This run uses the IHP SG13G2 PDK with a modified .lib file. The gates' delay, capacitance and power values were changed, so the results differ from those of the original IHP SG13G2. The other PDK files (.lef, .gds, wire RC) are unchanged.

[src/rtl/alpaca_bfly_align.sv]
// Pairs even/odd FFT sub-transform samples: buffers the first half of each frame,
// then emits (buf[k], odd[k]) through a single skid-free output register; tdata = {re, im}.
module alpaca_bfly_align #(
  parameter int FFT_LEN = 16,
  parameter int WIDTH   = 16,
  parameter int TUSER   = 8
) (
  input  logic                 clk,
  input  logic                 rst,
  input  logic [2*WIDTH-1:0]   s_axis_tdata_i,
  input  logic                 s_axis_tvalid_i,
  input  logic                 s_axis_tlast_i,
  output logic                 s_axis_tready_o,
  output logic [2*WIDTH-1:0]   x1_tdata_o,
  output logic                 x1_tvalid_o,
  output logic                 x1_tlast_o,
  output logic [TUSER-1:0]     x1_tuser_o,
  input  logic                 x1_tready_i,
  output logic [2*WIDTH-1:0]   x2_tdata_o,
  output logic                 x2_tvalid_o,
  output logic                 x2_tlast_o,
  output logic [TUSER-1:0]     x2_tuser_o,
  input  logic                 x2_tready_i,
  output logic                 err_o
);

  localparam int H  = FFT_LEN / 2;
  localparam int IW = $clog2(H);
  localparam logic [IW-1:0] LAST_IDX = IW'(H - 1);

  typedef enum logic {FILL, PAIR} state_t;

  state_t               state_q, state_d;
  logic [IW-1:0]        idx_q, idx_d;
  logic [TUSER-1:0]     fc_q, fc_d;
  logic                 out_vld_q, out_vld_d;
  logic [2*WIDTH-1:0]   x1_q, x1_d;
  logic [2*WIDTH-1:0]   x2_q, x2_d;
  logic                 last_q, last_d;
  logic [TUSER-1:0]     user_q, user_d;
  logic                 err_q, err_d;

  logic [2*WIDTH-1:0]   mem_q [H];

  logic out_rdy;
  logic s_rdy;
  logic accept;
  logic is_last;
  logic wr_en;

  always_comb begin
    out_rdy   = x1_tready_i && x2_tready_i;
    s_rdy     = 1'b0;
    if (!rst) begin
      s_rdy = (state_q == FILL) ? 1'b1 : (!out_vld_q || out_rdy);
    end
    accept    = s_axis_tvalid_i && s_rdy;
    is_last   = (idx_q == LAST_IDX);

    state_d   = state_q;
    idx_d     = idx_q;
    fc_d      = fc_q;
    out_vld_d = out_vld_q;
    x1_d      = x1_q;
    x2_d      = x2_q;
    last_d    = last_q;
    user_d    = user_q;
    err_d     = 1'b0;
    wr_en     = 1'b0;

    if (out_rdy) begin
      out_vld_d = 1'b0;
    end

    if (accept) begin
      // Any tlast other than on the final odd beat is a resync: drop the beat, keep fc.
      if (s_axis_tlast_i && !(state_q == PAIR && is_last)) begin
        err_d   = 1'b1;
        state_d = FILL;
        idx_d   = '0;
      end else if (state_q == FILL) begin
        wr_en = 1'b1;
        if (is_last) begin
          state_d = PAIR;
          idx_d   = '0;
        end else begin
          idx_d = idx_q + 1'b1;
        end
      end else begin
        out_vld_d = 1'b1;
        x1_d      = mem_q[idx_q];
        x2_d      = s_axis_tdata_i;
        last_d    = is_last;
        user_d    = fc_q;
        if (is_last) begin
          state_d = FILL;
          idx_d   = '0;
          fc_d    = fc_q + 1'b1;
          err_d   = !s_axis_tlast_i;
        end else begin
          idx_d = idx_q + 1'b1;
        end
      end
    end
  end

  always_ff @(posedge clk or posedge rst) begin
    if (rst) begin
      state_q   <= FILL;
      idx_q     <= '0;
      fc_q      <= '0;
      out_vld_q <= 1'b0;
      x1_q      <= '0;
      x2_q      <= '0;
      last_q    <= 1'b0;
      user_q    <= '0;
      err_q     <= 1'b0;
    end else begin
      state_q   <= state_d;
      idx_q     <= idx_d;
      fc_q      <= fc_d;
      out_vld_q <= out_vld_d;
      x1_q      <= x1_d;
      x2_q      <= x2_d;
      last_q    <= last_d;
      user_q    <= user_d;
      err_q     <= err_d;
    end
  end

  always_ff @(posedge clk) begin
    if (wr_en) begin
      mem_q[idx_q] <= s_axis_tdata_i;
    end
  end

  assign s_axis_tready_o = s_rdy;
  assign x1_tdata_o      = x1_q;
  assign x2_tdata_o      = x2_q;
  assign x1_tvalid_o     = out_vld_q;
  assign x2_tvalid_o     = out_vld_q;
  assign x1_tlast_o      = last_q;
  assign x2_tlast_o      = last_q;
  assign x1_tuser_o      = user_q;
  assign x2_tuser_o      = user_q;
  assign err_o           = err_q;

endmodule

[config.mk]
export PLATFORM = ihp-sg13g2
export DESIGN_NAME = alpaca_bfly_align
export DESIGN_NICKNAME = d
export VERILOG_FILES = /design/src/rtl/alpaca_bfly_align.sv
export SDC_FILE = /design/constraint.sdc
export NUM_CORES = 1
export LEC_CHECK = 0
export BUFFER_PORTS_ARGS = -buffer_cell sg13g2_buf_2
export CAP_MARGIN = 20
export CORE_ASPECT_RATIO = 1.4
export CORE_UTILIZATION = 25
export DETAILED_ROUTE_END_ITERATION = 16
export LIB_FILES = /design/modified/sg13g2_stdcell_typ_1p20V_25C.lib
export MAX_ROUTING_LAYER = Metal4
export RECOVER_POWER = 25
export SYNTH_ARGS = -nofsm -noshare
export SYNTH_HDL_FRONTEND = slang
export SYNTH_SLANG_ARGS = --single-unit
[constraint.sdc]
create_clock -name clk -period 2.1 [get_ports clk]
set_input_delay 0.42 -clock clk [delete_from_list [all_inputs] [get_ports clk]]
set_output_delay 0.42 -clock clk [all_outputs]
set_load 0.02 [all_outputs]
[ihp-sg13g2_excerpts/config.mk]
# Excerpt of ihp-sg13g2/config.mk
# The design's config.mk overrides what is set with ?=.
export DONT_USE_CELLS += \
sg13g2_lgcp_1 \
sg13g2_sighold \
sg13g2_slgcp_1 \
sg13g2_dfrbp_2
export IO_PLACER_V ?= Metal2
export IO_PLACER_H ?= Metal3
export CORE_MARGIN ?= 17.5
export PLACE_DENSITY ?= 0.65
export MIN_ROUTING_LAYER    ?= Metal2
export MAX_ROUTING_LAYER    ?= Metal5
[ihp-sg13g2_excerpts/tech.lef]
# Excerpt of ihp-sg13g2/lef/sg13g2_tech.lef
LAYER Metal2
  TYPE ROUTING ;
  DIRECTION VERTICAL ;
  PITCH 0.48 ;
  WIDTH 0.20 ;
END Metal2
LAYER Metal3
  TYPE ROUTING ;
  DIRECTION HORIZONTAL ;
  PITCH 0.42 ;
  WIDTH 0.20 ;
END Metal3
LAYER Metal4
  TYPE ROUTING ;
  DIRECTION VERTICAL ;
  PITCH 0.48 ;
  WIDTH 0.20 ;
END Metal4
LAYER Metal5
  TYPE ROUTING ;
  DIRECTION HORIZONTAL ;
  PITCH 0.42 ;
  WIDTH 0.20 ;
END Metal5
# Excerpt of ihp-sg13g2/lef/sg13g2_stdcell.lef
SITE CoreSite
  CLASS CORE ;
  SIZE 0.48 BY 3.78 ;
END CoreSite
[ihp-sg13g2_excerpts/setRC.tcl]
# Excerpt of ihp-sg13g2/setRC.tcl
# Resistance in kohm and capacitance in pF, per um of wire. Final timing uses extracted values instead.
set_layer_rc -layer Metal2 -resistance 2.53519E-03 -capacitance 1.69121E-04
set_layer_rc -layer Metal3 -resistance 1.54329E-03 -capacitance 1.82832E-04
set_layer_rc -layer Metal4 -resistance 6.31424E-04 -capacitance 1.66454E-04
set_layer_rc -layer Metal5 -resistance 6.84051E-04 -capacitance 8.57431E-05
set_wire_rc -signal -resistance 2.07259E-03 -capacitance 1.73072E-04
set_wire_rc -clock -resistance 2.48603E-03 -capacitance 1.44812E-04
[ihp-sg13g2_excerpts/modified/cells.lib]
/* modified .lib (not the original values) */
/* Excerpt of the modified library that the flow read. It holds, for a selection of cell families,
   the type with the most instances after synthesis of the first run. It also covers part of the
   worst setup path after synthesis of the first run. Delay tables are given for some arcs of that
   path, cut to the rows and columns near its slews and loads. Where several tables fit an arc's
   edges, the slowest sets its delay; tables that set no delay on this path are left out. The other
   tables are samples, cut to their first index points. Other cells, attributes and tables are
   omitted. */
/* /design/modified/sg13g2_stdcell_typ_1p20V_25C.lib (modified) */
library (sg13g2_stdcell_typ_1p20V_25C) {
  delay_model : table_lookup;
  capacitive_load_unit (1,pf);
  leakage_power_unit : "1pW";
  time_unit : "1ns";
  voltage_unit : "1V";
  nom_voltage : 1.2;
  power_lut_template (POWER_7x7ds1) {
    variable_1 : input_transition_time;
    variable_2 : total_output_net_capacitance;
  }
  lu_table_template (TIMING_DELAY_7x7ds1) {
    variable_1 : input_net_transition;
    variable_2 : total_output_net_capacitance;
  }
  power_lut_template (passive_POWER_7x1ds1) {
    variable_1 : input_transition_time;
  }
  cell (sg13g2_a21o_1) {
    area : 12.7008;
    pin (X) {
      direction : "output";
      function : "((A1*A2)+B1)";
      timing () {
        related_pin : "B1";
        timing_sense : positive_unate;
        timing_type : combinational;
        when : "(A1 * !A2)";
        cell_rise (TIMING_DELAY_7x7ds1) {
          index_1 ("0.0186, 0.0966");
          index_2 ("0.001, 0.0234");
          values ( \
            "0.0444309, 0.100113", \
            "0.0730368, 0.130029" \
          );
        }
      }
    }
    pin (A1) {
      direction : "input";
      capacitance : 0.00323392;
    }
    pin (A2) {
      direction : "input";
      capacitance : 0.00334073;
    }
    pin (B1) {
      direction : "input";
      capacitance : 0.00313164;
    }
  }
  cell (sg13g2_a221oi_1) {
    area : 14.5152;
    cell_leakage_power : 325.183;
    pin (Y) {
      direction : "output";
      function : "!((A1*A2)+(B1*B2)+C1)";
      internal_power () {
        related_pin : "C1";
        rise_power (POWER_7x7ds1) {
          index_1 ("0.0186, 0.0966, 0.174");
          index_2 ("0.001, 0.0234");
          values ( \
            "0.00440112, 0.00477013", \
            "0.00423191, 0.0044879", \
            "0.00439087, 0.00449375" \
          );
        }
      }
    }
    pin (A1) {
      direction : "input";
      capacitance : 0.00353019;
    }
    pin (A2) {
      direction : "input";
      capacitance : 0.00357294;
    }
    pin (B1) {
      direction : "input";
      capacitance : 0.00348019;
    }
    pin (B2) {
      direction : "input";
      capacitance : 0.0035945;
    }
    pin (C1) {
      direction : "input";
      capacitance : 0.00339852;
    }
  }
  cell (sg13g2_and2_1) {
    area : 9.072;
    cell_leakage_power : 213.296;
    pin (X) {
      direction : "output";
      function : "(A*B)";
      timing () {
        related_pin : "A";
        timing_sense : positive_unate;
        timing_type : combinational;
        cell_rise (TIMING_DELAY_7x7ds1) {
          index_1 ("0.0186, 0.0966, 0.174");
          index_2 ("0.001, 0.0234");
          values ( \
            "0.0444193, 0.0905049", \
            "0.0659864, 0.112724", \
            "0.0801394, 0.127431" \
          );
        }
      }
    }
    pin (A) {
      direction : "input";
      capacitance : 0.00239001;
    }
    pin (B) {
      direction : "input";
      capacitance : 0.00238395;
    }
  }
  cell (sg13g2_buf_1) {
    area : 7.2576;
    cell_leakage_power : 116.936;
    pin (X) {
      direction : "output";
      function : "A";
      timing () {
        related_pin : "A";
        timing_sense : positive_unate;
        timing_type : combinational;
        cell_rise (TIMING_DELAY_7x7ds1) {
          index_1 ("0.0186, 0.0966, 0.174");
          index_2 ("0.001, 0.0234, 0.039");
          values ( \
            "0.0467188, 0.108396, 0.149358", \
            "0.0779958, 0.140274, 0.181302", \
            "0.0975607, 0.160532, 0.201482" \
          );
        }
      }
    }
    pin (A) {
      direction : "input";
      capacitance : 0.00264817;
    }
  }
  cell (sg13g2_dfrbpq_1) {
    area : 48.9888;
    cell_leakage_power : 954.665;
    pin (Q) {
      direction : "output";
      function : "IQ";
      timing () {
        related_pin : "CLK";
        timing_sense : non_unate;
        timing_type : rising_edge;
        cell_rise (TIMING_DELAY_7x7ds1) {
          index_1 ("0.0186, 0.0966");
          index_2 ("0.001, 0.0234");
          values ( \
            "0.109418, 0.155089", \
            "0.135718, 0.181791" \
          );
        }
      }
    }
    pin (CLK) {
      direction : "input";
      capacitance : 0.00285277;
      internal_power () {
        rise_power (passive_POWER_7x1ds1) {
          index_1 ("0.0186, 0.0966, 0.174");
          values ( \
            "0.0127038, 0.0122596, 0.0122899" \
          );
        }
      }
    }
    pin (D) {
      direction : "input";
      capacitance : 0.00146221;
    }
    pin (RESET_B) {
      direction : "input";
      capacitance : 0.00523926;
    }
    ff (IQ,IQN) {
      clear : "RESET_B'";
      clocked_on : "CLK";
      next_state : "D";
    }
  }
  cell (sg13g2_inv_1) {
    area : 5.4432;
    cell_leakage_power : 70.5636;
    pin (Y) {
      direction : "output";
      function : "!(A)";
      timing () {
        related_pin : "A";
        timing_sense : negative_unate;
        timing_type : combinational;
        cell_rise (TIMING_DELAY_7x7ds1) {
          index_1 ("0.0186, 0.0966");
          index_2 ("0.18, 0.3");
          values ( \
            "0.383448, 0.628624", \
            "0.417026, 0.661716" \
          );
        }
      }
    }
    pin (A) {
      direction : "input";
      capacitance : 0.00306817;
    }
  }
  cell (sg13g2_mux2_1) {
    area : 18.144;
    cell_leakage_power : 312.851;
    pin (X) {
      direction : "output";
      function : "(!S*A0)+(S*A1)";
      timing () {
        related_pin : "A0";
        timing_sense : positive_unate;
        timing_type : combinational;
        cell_rise (TIMING_DELAY_7x7ds1) {
          index_1 ("0.0186, 0.0966, 0.174");
          index_2 ("0.001, 0.0234");
          values ( \
            "0.0521009, 0.0986729", \
            "0.0755211, 0.122313", \
            "0.0914583, 0.138839" \
          );
        }
      }
      internal_power () {
        related_pin : "S";
        rise_power (POWER_7x7ds1) {
          index_1 ("0.0186, 0.0966");
          index_2 ("0.001, 0.0234");
          values ( \
            "0.0108014, 0.0112543", \
            "0.0106927, 0.0111226" \
          );
        }
      }
    }
    pin (A0) {
      direction : "input";
      capacitance : 0.00316983;
    }
    pin (A1) {
      direction : "input";
      capacitance : 0.00328846;
    }
    pin (S) {
      direction : "input";
      capacitance : 0.00575735;
    }
  }
  cell (sg13g2_nand2_1) {
    area : 7.2576;
    pin (Y) {
      direction : "output";
      function : "!(A*B)";
      timing () {
        related_pin : "A";
        timing_sense : negative_unate;
        timing_type : combinational;
        cell_fall (TIMING_DELAY_7x7ds1) {
          index_1 ("1.263, 2.5074");
          index_2 ("0.001, 0.0234, 0.039");
          values ( \
            "0.105764, 0.339181, 0.439855", \
            "0.141768, 0.456858, 0.596595" \
          );
        }
      }
    }
    pin (A) {
      direction : "input";
      capacitance : 0.00253962;
    }
    pin (B) {
      direction : "input";
      capacitance : 0.00262075;
    }
  }
  cell (sg13g2_nand2b_1) {
    area : 9.072;
    cell_leakage_power : 246.947;
    pin (Y) {
      direction : "output";
      function : "!(!A_N*B)";
    }
    pin (A_N) {
      direction : "input";
      capacitance : 0.00197312;
    }
    pin (B) {
      direction : "input";
      capacitance : 0.00266233;
    }
  }
  cell (sg13g2_nor2_1) {
    area : 7.2576;
    cell_leakage_power : 79.6066;
    pin (Y) {
      direction : "output";
      function : "!(A+B)";
    }
    pin (A) {
      direction : "input";
      capacitance : 0.00276702;
    }
    pin (B) {
      direction : "input";
      capacitance : 0.00265634;
    }
  }
  cell (sg13g2_nor4_1) {
    area : 10.8864;
    pin (Y) {
      direction : "output";
      function : "!(A+B+C+D)";
      timing () {
        related_pin : "C";
        timing_sense : negative_unate;
        timing_type : combinational;
        cell_rise (TIMING_DELAY_7x7ds1) {
          index_1 ("0.174, 0.3294, 0.6408");
          index_2 ("0.001, 0.0234");
          values ( \
            "0.0734299, 0.21988", \
            "0.0865294, 0.246049", \
            "0.104152, 0.2933" \
          );
        }
      }
    }
    pin (A) {
      direction : "input";
      capacitance : 0.00271794;
    }
    pin (B) {
      direction : "input";
      capacitance : 0.00273273;
    }
    pin (C) {
      direction : "input";
      capacitance : 0.00270482;
    }
    pin (D) {
      direction : "input";
      capacitance : 0.00257766;
    }
  }
  cell (sg13g2_o21ai_1) {
    area : 9.072;
    cell_leakage_power : 138.038;
    pin (Y) {
      direction : "output";
      function : "!((A1+A2)*B1)";
      timing () {
        related_pin : "A1";
        timing_sense : negative_unate;
        timing_type : combinational;
        cell_rise (TIMING_DELAY_7x7ds1) {
          index_1 ("0.0186, 0.0966");
          index_2 ("0.001, 0.0234");
          values ( \
            "0.0360944, 0.120759", \
            "0.0514881, 0.138257" \
          );
        }
      }
    }
    pin (A1) {
      direction : "input";
      capacitance : 0.00300068;
    }
    pin (A2) {
      direction : "input";
      capacitance : 0.00297313;
    }
    pin (B1) {
      direction : "input";
      capacitance : 0.00285657;
    }
  }
  cell (sg13g2_or2_1) {
    area : 9.072;
    cell_leakage_power : 235.535;
    pin (X) {
      direction : "output";
      function : "(A+B)";
      timing () {
        related_pin : "A";
        timing_sense : positive_unate;
        timing_type : combinational;
        cell_rise (TIMING_DELAY_7x7ds1) {
          index_1 ("0.0186, 0.0966, 0.174");
          index_2 ("0.001, 0.0234, 0.039");
          values ( \
            "0.028747, 0.0623939, 0.0845447", \
            "0.0477005, 0.0816143, 0.103792", \
            "0.0599235, 0.0942806, 0.116438" \
          );
        }
      }
    }
    pin (A) {
      direction : "input";
      capacitance : 0.00241938;
    }
    pin (B) {
      direction : "input";
      capacitance : 0.00225118;
    }
  }
  cell (sg13g2_tiehi) {
    area : 7.2576;
    cell_leakage_power : 76.6473;
    pin (L_HI) {
      direction : "output";
      function : "1";
    }
  }
  cell (sg13g2_xor2_1) {
    area : 14.5152;
    cell_leakage_power : 182.969;
    pin (X) {
      direction : "output";
      function : "(A^B)";
      timing () {
        related_pin : "A";
        timing_sense : non_unate;
        timing_type : combinational;
        cell_rise (TIMING_DELAY_7x7ds1) {
          index_1 ("0.0186, 0.0966");
          index_2 ("0.001, 0.0234");
          values ( \
            "0.0317121, 0.10296", \
            "0.0471634, 0.120834" \
          );
        }
      }
    }
    pin (A) {
      direction : "input";
      capacitance : 0.0053431;
    }
    pin (B) {
      direction : "input";
      capacitance : 0.00477612;
    }
  }
}
The following results are with the modified .lib, not the original.
* The excerpt's cells in the synthesized netlist of the first run
** Cells by type
- mux2_1 :: count 360, area of all instances 6531.8 µm²
- dfrbpq_1 :: count 343, area of all instances 16803.2 µm²
- buf_1 :: count 57, area of all instances 413.7 µm²
- a221oi_1 :: count 43, area of all instances 624.2 µm²
- nand2b_1 :: count 34, area of all instances 308.4 µm²
- nand2_1 :: count 31, area of all instances 225.0 µm²
- o21ai_1 :: count 27, area of all instances 244.9 µm²
- nor2_1 :: count 25, area of all instances 181.4 µm²
- inv_1 :: count 23, area of all instances 125.2 µm²
- a21o_1 :: count 13, area of all instances 165.1 µm²
- and2_1 :: count 11, area of all instances 99.8 µm²
- xor2_1 :: count 5, area of all instances 72.6 µm²
- or2_1 :: count 4, area of all instances 36.3 µm²
- nor4_1 :: count 2, area of all instances 21.8 µm²
- tiehi :: count 1, area of all instances 7.3 µm²
- types not in the excerpt (16) :: count 206, area of all instances 2515.8 µm²
- all cells :: count 1185, area of all instances 28376.4 µm²

* Worst setup path after synthesis of the first run, arc by arc
OpenSTA, ideal clock, no wires.
** Launch
- Path type :: input to register
- Arrival at the input port :: 0.4200 ns
** Arc by arc
- inv_1 :: arc A -> Y, edges fall -> rise, input transition 0.0000 ns, load capacitance 0.4593 pF, arc delay 0.9463 ns, arrival at the output 1.3663 ns
- nand2_1 :: arc A -> Y, edges rise -> fall, input transition 1.3702 ns, load capacitance 0.0110 pF, arc delay 0.2165 ns, arrival at the output 1.5828 ns
- nor4_1 :: arc C -> Y, edges fall -> rise, input transition 0.1902 ns, load capacitance 0.0032 pF, arc delay 0.0894 ns, arrival at the output 1.6722 ns
- a21o_1 :: arc B1 -> X, edges rise -> rise, input transition 0.0710 ns, load capacitance 0.0014 pF, arc delay 0.0648 ns, arrival at the output 1.7369 ns
** At the end point
- Data arrival time :: 1.7369 ns
- Data required time :: 2.0191 ns
- Path slack :: 0.2822 ns

The following results are with the modified .lib, not the original.
==> results.cfg, run 1 <==
[power]
ir_drop_v = 0.00741
power.density_nw_per_um2 = 729
p_leak_uw = 6.87
p_clk_share_pct = 28.5
seq_power_share_pct = 56.7
p_int_uw = 20200
switching_share_pct = 17.9
combPwrFrac_pct = 14.8
p_total_uw = 24600
p_sw_uw = 4400

[grt]
grt_start_max_net_pins = 9
grt_first_pass_wirelength_um = 86900
antenna_found_initial = 0
overflow = 0
grt_pass1_vias = 10900
grtUsageTotal_pct = 7.59

[flow_run]
maxCapViolations = 0

[setup_path]
reg2reg_to = mem_q[2][14]
path_class = reg2reg
crit_path_start_kind = register
startpoint = idx_q[1]
r2r_slack_ns = 0.52
rr_worst_depth = 6
critPathMaxFanout = 8
critical_path.endpoint = mem_q[2][14]
cp.required_ns = 2.29
timing.rr.start = idx_q[1]
end_kind = register
cp.arrival_ns = 1.77

[clock_tree]
cts-root-buf = buf_16
clk_latency_ns = 0.28
hold_buffers = 0
cts.sinks = 343
postCtsSetupRepairBufs = 0
cts_tree = done
cts_buffer_depth = 3
clk_pin_slew_ns = 0.02
post_cts_resized = 0
numCtsBuffers = 52
htree_levels = 3

[detailed_routing]
wl_um = 58800
wl_per_cell_um = 35.6
drtPass1Iterations = 5
drc = 0
dr_total_vias = 10100
ant_nets = 0
vias_per_cell = 6.11
first_iter_violations = 460

[layout]
final_nets = 1685
final_core_util_pct = 29.9
final_common_cell = mux2_1
final_cell_mix = mux2_1 (360), dfrbpq_1 (343), tiehi (256)
fillers = 7232
antenna_cells = 0
drive_above_1_share_pct = 8.00
syn_to_final_growth_pct = 18.9

[place]
port_buffers = 123
dpl.hpwl_um = 45000
place.gp.congestion = 0.605
pre_cts_slack_ns = 0.393

[timing]
rsz0062_at_grt = false
layout_min_cycle_time_ns = 1.58
finalSetupViolCount = 0
tightest_slew_ns = 0.427
fin_ws_ns = 0.517
hold_viol_final = 0
drv_fanout = 0
relSlewSlack_pct = 83.0
layout_worst_path_cycle_share_pct = 75.4
drv_slew = 0
fin_setup_tns_ns = 0
max_freq_mhz = 632
fin_skew_ns = 0.0149
hold_ws_ns = 0.177

[die]
tap_cells = 0
core_um2 = 113000
row_count = 105
die_width_um = 320
start_util_pct = 25.2
io_pins = 124
die_y_um = 434
die-area_um2 = 139000

[synth]
syn_avg_cell_area_um2 = 23.9
synth.largest_area_cell = dfrbpq_1
netlist.area_leader.share_pct = 59.2
yosys_most_used_dff = dfrbpq_1
netlist_instances = 1185
synth_area_leaders = dfrbpq_1 (59%), mux2_1 (23%), a221oi_1 (2.2%)
ys_ff_latch = 343
yosys_warnings = 1
netlist-cell-type-count = 31
syn_area_um2 = 28400
synth_seq_area_share_pct = 59.2

[min_path]
hold_class = reg2reg

[outcome]
status = finished clean
## critical path: stages, from the launching register on
cell      delay, ns
dfrbpq_1       0.17
buf_1          0.14
buf_1          0.23
nand2b_1       0.13
nor3_1         0.35
buf_1          0.32
mux2_1         0.15
## per-layer routing
metal | up-vias | global-route usage [%] | routed length [µm]
Metal4 | 0 | 0.0396 | 1180
Metal5 | - | - | 0
Metal2 | 4718 | 13.4 | 30600
Metal3 | 205 | 9.02 | 27000
Metal1 | 5166 | - | -
## state kept, by name, indices dropped and copies added (netlist names)
signal / count
idx_q: 3
x1_tvalid_o: 1
err_o: 1
mem_q: 256
state_q: 1
x1_tdata_o: 32
x2_tdata_o: 32
fc_q: 8
x1_tlast_o: 1
x1_tuser_o: 8
## cell usage after synthesis (24+ instances only)
library cell,number
a21oi_1,27
a221oi_1,43
buf_1,57
buf_2,42
buf_4,24
dfrbpq_1,343
mux2_1,360
nand2_1,31
nand2b_1,34
nor2_1,25
o21ai_1,27
## through the flow
stage	cells	cell area, µm²
final	1651	33700
after detailed placement	1593	31300
after floorplan	1440	30200
after global routing	1651	33700
after CTS	1651	33800
after global placement	1593	31300
## cells by family after synthesis
kind of cell    count (synthesis)  share of synthesized area, %
compound gates                131                          5.31
xor+xnor                        8                         0.409
buf+inv                       156                          5.24
flops                         343                          59.2
mux                           369                          24.2
other cells                     1                        0.0256
simple gates                  177                          5.57
## layout make-up
class / instances / area (µm²) / area share [%]
Sequential cell: 343 / 16800 / 49.8
Timing Repair Buffer: 285 / 2260 / 6.70
Multi-Input combinational cell: 685 / 10100 / 29.9
Tie cell: 256 / 1860 / 5.51
Clock buffer: 58 / 2590 / 7.69
Inverter: 24 / 132 / 0.393
## worst min-delay path by stage
stage                     cells after the start     from  endpoint
final                                         1  fc_q[7]   fc_q[7]
after global routing                          1  fc_q[7]   fc_q[7]
after CTS                                     1  fc_q[7]   fc_q[7]
after detailed placement                      1  fc_q[7]   fc_q[7]
after global placement                        1  fc_q[7]   fc_q[7]
after floorplan                               1  fc_q[7]   fc_q[7]
## power by group through the flow
stage	Combinational [µW]	Clock, µW	Sequential, µW
after floorplan	2540	0	14000
after global placement	3700	0	14000
after detailed placement	3740	0	14000
after CTS	3770	7080	14000
after global routing	3970	7310	14100
final	3630	7010	13900
(Power assumes the default switching activity.)
==> inputs of run 2 (changes only) <==
Clock period 2.1 ns to 1.4 ns, I/O delays scaled along.
The following results are with the modified .lib, not the original.
==> run 2 against run 1 <==
Against the previous run: first-iteration DRC count decreased by 11%; highest routed layer unchanged; non-clock buffer count increased by 9; cell count up 0.55%; flip-flop and latch count unchanged; largest cell class unchanged; critical endpoint is now x1_tdata_o[3]; sequential share of layout area decreased by 0.77 points; clock power rose by 50%.
==> results.cfg, run 2 (same netlist as run 1, synthesis figures left out) <==
[clock_tree]
cts.sinks = 343
clk_pin_slew_ns = 0.02
postCtsSetupRepairBufs = 0
htree_levels = 3
numCtsBuffers = 52
clk_latency_ns = 0.27
cts_tree = done
cts_buffer_depth = 3
cts-root-buf = buf_16

[layout]
syn_to_final_growth_pct = 20.7
final_nets = 1694
final_cell_mix = mux2_1 (360), dfrbpq_1 (343), tiehi (256)
antenna_cells = 0
largest_reg_flops = 256
top_register = mem_q
drive_above_1_share_pct = 12.0
layout.cells.non_filler = 1660
final_common_cell = mux2_1
fillers = 7229

[place]
dp.cells = 1602
pre_cts_slack_ns = 0.0966
port_buffers = 123
dpl.hpwl_um = 45000
place.gp.congestion = 0.604

[timing]
fin_ws_ns = 0.114
relSlewSlack_pct = 87.3
layout_min_cycle_time_ns = 1.29
drv_fanout = 0
fin_skew_ns = 0.00546
rsz0062_at_grt = false
layout_worst_path_cycle_share_pct = 91.9
fin_setup_tns_ns = 0
drv_slew = 0
finalSetupViolCount = 0
max_freq_mhz = 778
hold_viol_final = 0
tightest_slew_ns = 0.318

[setup_path]
path_class = reg2reg
startpoint = idx_q[1]
max_stage_delay_ns = 0.31
cp_top_family = buffers and inverters
cp_common_cell = buf_1
crit_path_start_kind = register
cp.arrival_ns = 1.47
critPathBufInv = 3
crit_path_cell_trace = buf_1 -> buf_1 -> buf_1 -> or2_1 -> o21ai_1 -> a221oi_1 -> a22oi_1
cpMaxStageDelayCell = buf_1
end_kind = register
timing.rr.start = idx_q[1]
cp.required_ns = 1.58
critPathMaxFanout = 8

[flow_run]
maxCapViolations = 0

[die]
die_y_um = 434
tap_cells = 0
row_count = 105
io_pins = 124
start_util_pct = 25.2
die-area_um2 = 139000
die_width_um = 320
core_um2 = 113000

[grt]
grt_first_pass_wirelength_um = 87900
grtUsageTotal_pct = 7.69
antenna_found_initial = 0
grt_pass1_vias = 11100
overflow = 0
grt_start_max_net_pins = 9

[detailed_routing]
wl_um = 59100
vias_per_cell = 5.97
ant_nets = 0
wl_per_cell_um = 35.6
dr_wl_metal4_um = 936
wl_metal2_um = 31100
drtPass1Iterations = 4
wl_metal3_um = 27100
drc = 0
dr_total_vias = 9917
first_iter_violations = 410

[power]
power.density_nw_per_um2 = 1080
p_leak_uw = 6.84
ir_drop_v = 0.0155
p_total_uw = 37000

[outcome]
status = finished clean

[min_path]
hold_class = in2reg
hold_start = s_axis_tdata_i[11]
[run 2: cell count changes in the layout (fill, tap and decap cells not counted), sizes merged]
cell,change
buf,+9
[run 2: worst paths after layout]
path / to / cells after the start / slack (ns)
worst max-delay path: x1_tdata_o[3] / 7 / 0.11
worst min-delay path: x2_tdata_o[11] / 2 / 0.15
worst max register to register: x1_tdata_o[3] / 7 / 0.11
worst min register to register: fc_q[7] / 1 / 0.18
max in group asynchronous: x2_tdata_o[13] / 4 / 0.40
min in group asynchronous: state_q / 2 / 0.38
[run 2: stage by stage]
stage          instance area [µm²]  utilization (%)  hold slack [ns]
6_report                     34300             30.4            0.153
5_1_grt                      34300             30.4           0.0906
4_1_cts                      34300             30.5           0.0944
3_5_place_dp                 31800             28.2            0.175
3_3_place_gp                 31800             28.2            0.175
2_1_floorplan                30200                -            0.166
[run 2: metal layers]
| layer | GRT usage [%] | up-vias | part of all wire, % |
|---|---|---|---|
| Metal2 | 13.5 | 4595 | 53 |
| Metal3 | 9.14 | 126 | 46 |
| Metal5 | - | - | 0 |
| Metal1 | - | 5196 | - |
| Metal4 | 0.0701 | 0 | 1.6 |
[run 2: area by class of cell]
cell class              instances  area (µm²)  area share, %
repair buffers                294        2790           8.14
tie cells                     256        1860           5.42
clock buffers                  58        2590           7.57
flip-flops and latches        343       16800           49.1
inverters                      24         132          0.387
multi-input cells             685       10100           29.4
[run 2: power by group]
| part | switching (µW) | internal [µW] |
|---|---|---|
| Clock | 3210 | 7300 |
| Combinational | 2360 | 3200 |
| Sequential | 1080 | 19900 |
| Total | 6650 | 30300 |
[run 2: what timing repair did]
item,4_1_cts,5_1_grt
hold buffers,0,0
endpoints found under the setup margin,0,1
gates resized for setup,0,1
==> inputs of run 3 (changes only) <==
Settings changed: CAP_MARGIN 20 to not set, CELL_PAD_IN_SITES_DETAIL_PLACEMENT set to 0, CELL_PAD_IN_SITES_GLOBAL_PLACEMENT set to 2, PLACE_DENSITY_LB_ADDON set to 0.1.
The following results are with the modified .lib, not the original.
==> run 3 against run 2 <==
Against the previous run: flip-flop and latch count is the same; clock-buffer cell count is the same; clock skew shrank 0.00096 ns; clock power is essentially flat; first-iteration DRC count shrank 22%; highest routed layer unchanged; total power grew 0.26%.
==> results.cfg, run 3 (same netlist as run 1, synthesis figures left out) <==
[place]
place.gp.congestion = 0.592
place_area_um2 = 32000
dpl.hpwl_um = 48600
port_buffers = 123
pre_cts_slack_ns = 0.104

[layout]
antenna_cells = 0
drive_above_1_share_pct = 13.0
final_area_um2 = 34500
final_cell_mix = mux2_1 (360), dfrbpq_1 (343), tiehi (256)
final_common_cell = mux2_1
final_nets = 1716
syn_to_final_growth_pct = 21.5
largest_reg_flops = 256
top_register = mem_q

[timing]
hold_viol_final = 0
fin_ws_ns = 0.227
rsz0062_at_grt = false
layout_min_cycle_time_ns = 1.17
drv_slew = 0
tightest_slew_ns = 0.403
layout_worst_path_cycle_share_pct = 83.8
fin_skew_ns = 0.00450
drv_fanout = 0
hold_ws_ns = 0.148
fin_setup_tns_ns = 0
relSlewSlack_pct = 83.9
max_freq_mhz = 852
finalSetupViolCount = 0

[clock_tree]
hold_buffers = 0
cts.sinks = 343
postCtsSetupRepairBufs = 0
cts-root-buf = buf_16
clk_latency_ns = 0.28
cts_buffer_depth = 3
numCtsBuffers = 52
cts_tree = done
clk_pin_slew_ns = 0.02
htree_levels = 3
post_cts_resized = 0

[die]
die-area_um2 = 139000
start_util_pct = 25.2
row_count = 105
tap_cells = 0
die_y_um = 434
io_pins = 124
core_um2 = 113000
die_width_um = 320

[setup_path]
critPathMaxFanout = 8
r2r_slack_ns = 0.23
cp.arrival_ns = 1.37
max_stage_delay_ns = 0.28
path_class = reg2reg
crit_path_cell_trace = buf_2 -> buf_1 -> buf_1 -> mux2_1 -> a221oi_1 -> o21ai_1 -> mux2_1
cp_top_family = buffers and inverters
end_kind = register
crit_path_start_kind = register
cpMaxStageDelayCell = buf_1
cp.required_ns = 1.60
critPathBufInv = 3

[grt]
antenna_found_initial = 0
grt_pass1_vias = 11100
grt_first_pass_wirelength_um = 94300
grt_start_max_net_pins = 9
grtUsageTotal_pct = 8.54
overflow = 0

[min_path]
hold_class = in2reg

[detailed_routing]
vias_per_cell = 5.80
dr_wl_metal4_um = 525
first_iter_violations = 318
wl_per_cell_um = 38.8
dr_total_vias = 9750
wl_metal3_um = 30300
ant_nets = 0
wl_metal2_um = 34400
wl_um = 65300
drtPass1Iterations = 4
drc = 0

[flow_run]
maxCapViolations = 0

[power]
combPwrFrac_pct = 15.0
p_sw_uw = 6720
power.density_nw_per_um2 = 1080
seq_power_share_pct = 56.4
switching_share_pct = 18.1
p_leak_uw = 6.80
p_clk_share_pct = 28.6
p_int_uw = 30400
p_total_uw = 37100
ir_drop_v = 0.0108

[outcome]
status = finished clean
-- run 3: cell types whose count changed in the layout (fill, tap and decap cells not counted) --
cell,change
buf_1,+4
buf_2,+15
buf_4,+3
-- run 3: power by group through the flow --
stage	clock [µW]	sequential, µW	combinational [µW]
final	10600	20900	5570
after global routing	11200	21200	6140
after CTS	10800	21000	5800
after detailed placement	0	21100	5770
after global placement	0	21100	5780
after floorplan	0	21000	3820
-- run 3: final cells by class --
type | count | area (µm²)
fillers | 7319 | 78300
flip-flops and latches | 343 | 16800
multi-input cells | 685 | 10100
repair buffers | 316 | 3000
clock buffers | 58 | 2590
tie cells | 256 | 1860
inverters | 24 | 132
-- run 3: metrics by stage --
stage	util, %	std cells
after floorplan	-	1440
after global placement	28.4	1624
after detailed placement	28.4	1624
after CTS	30.7	1682
after global routing	30.6	1682
final	30.6	1682
-- run 3: path summary, 6_finish.rpt --
| check | start | cells after the start | to |
|---|---|---|---|
| max | idx_q[1] | 7 | x1_tdata_o[0] |
| min reg2reg | fc_q[7] | 1 | fc_q[7] |
| max reg2reg | idx_q[1] | 7 | x1_tdata_o[0] |
| min in group asynchronous | rst | 3 | x1_tdata_o[8] |
| max in group asynchronous | rst | 4 | x1_tdata_o[25] |
| min | s_axis_tdata_i[12] | 2 | x2_tdata_o[12] |
-- run 3: metal layers --
layer,vias to the layer above,global-route usage (%),part of all wire [%]
Metal5,-,-,0
Metal4,0,0,0.80
Metal3,39,10.3,46
Metal2,4477,14.9,53
Metal1,5234,-,-
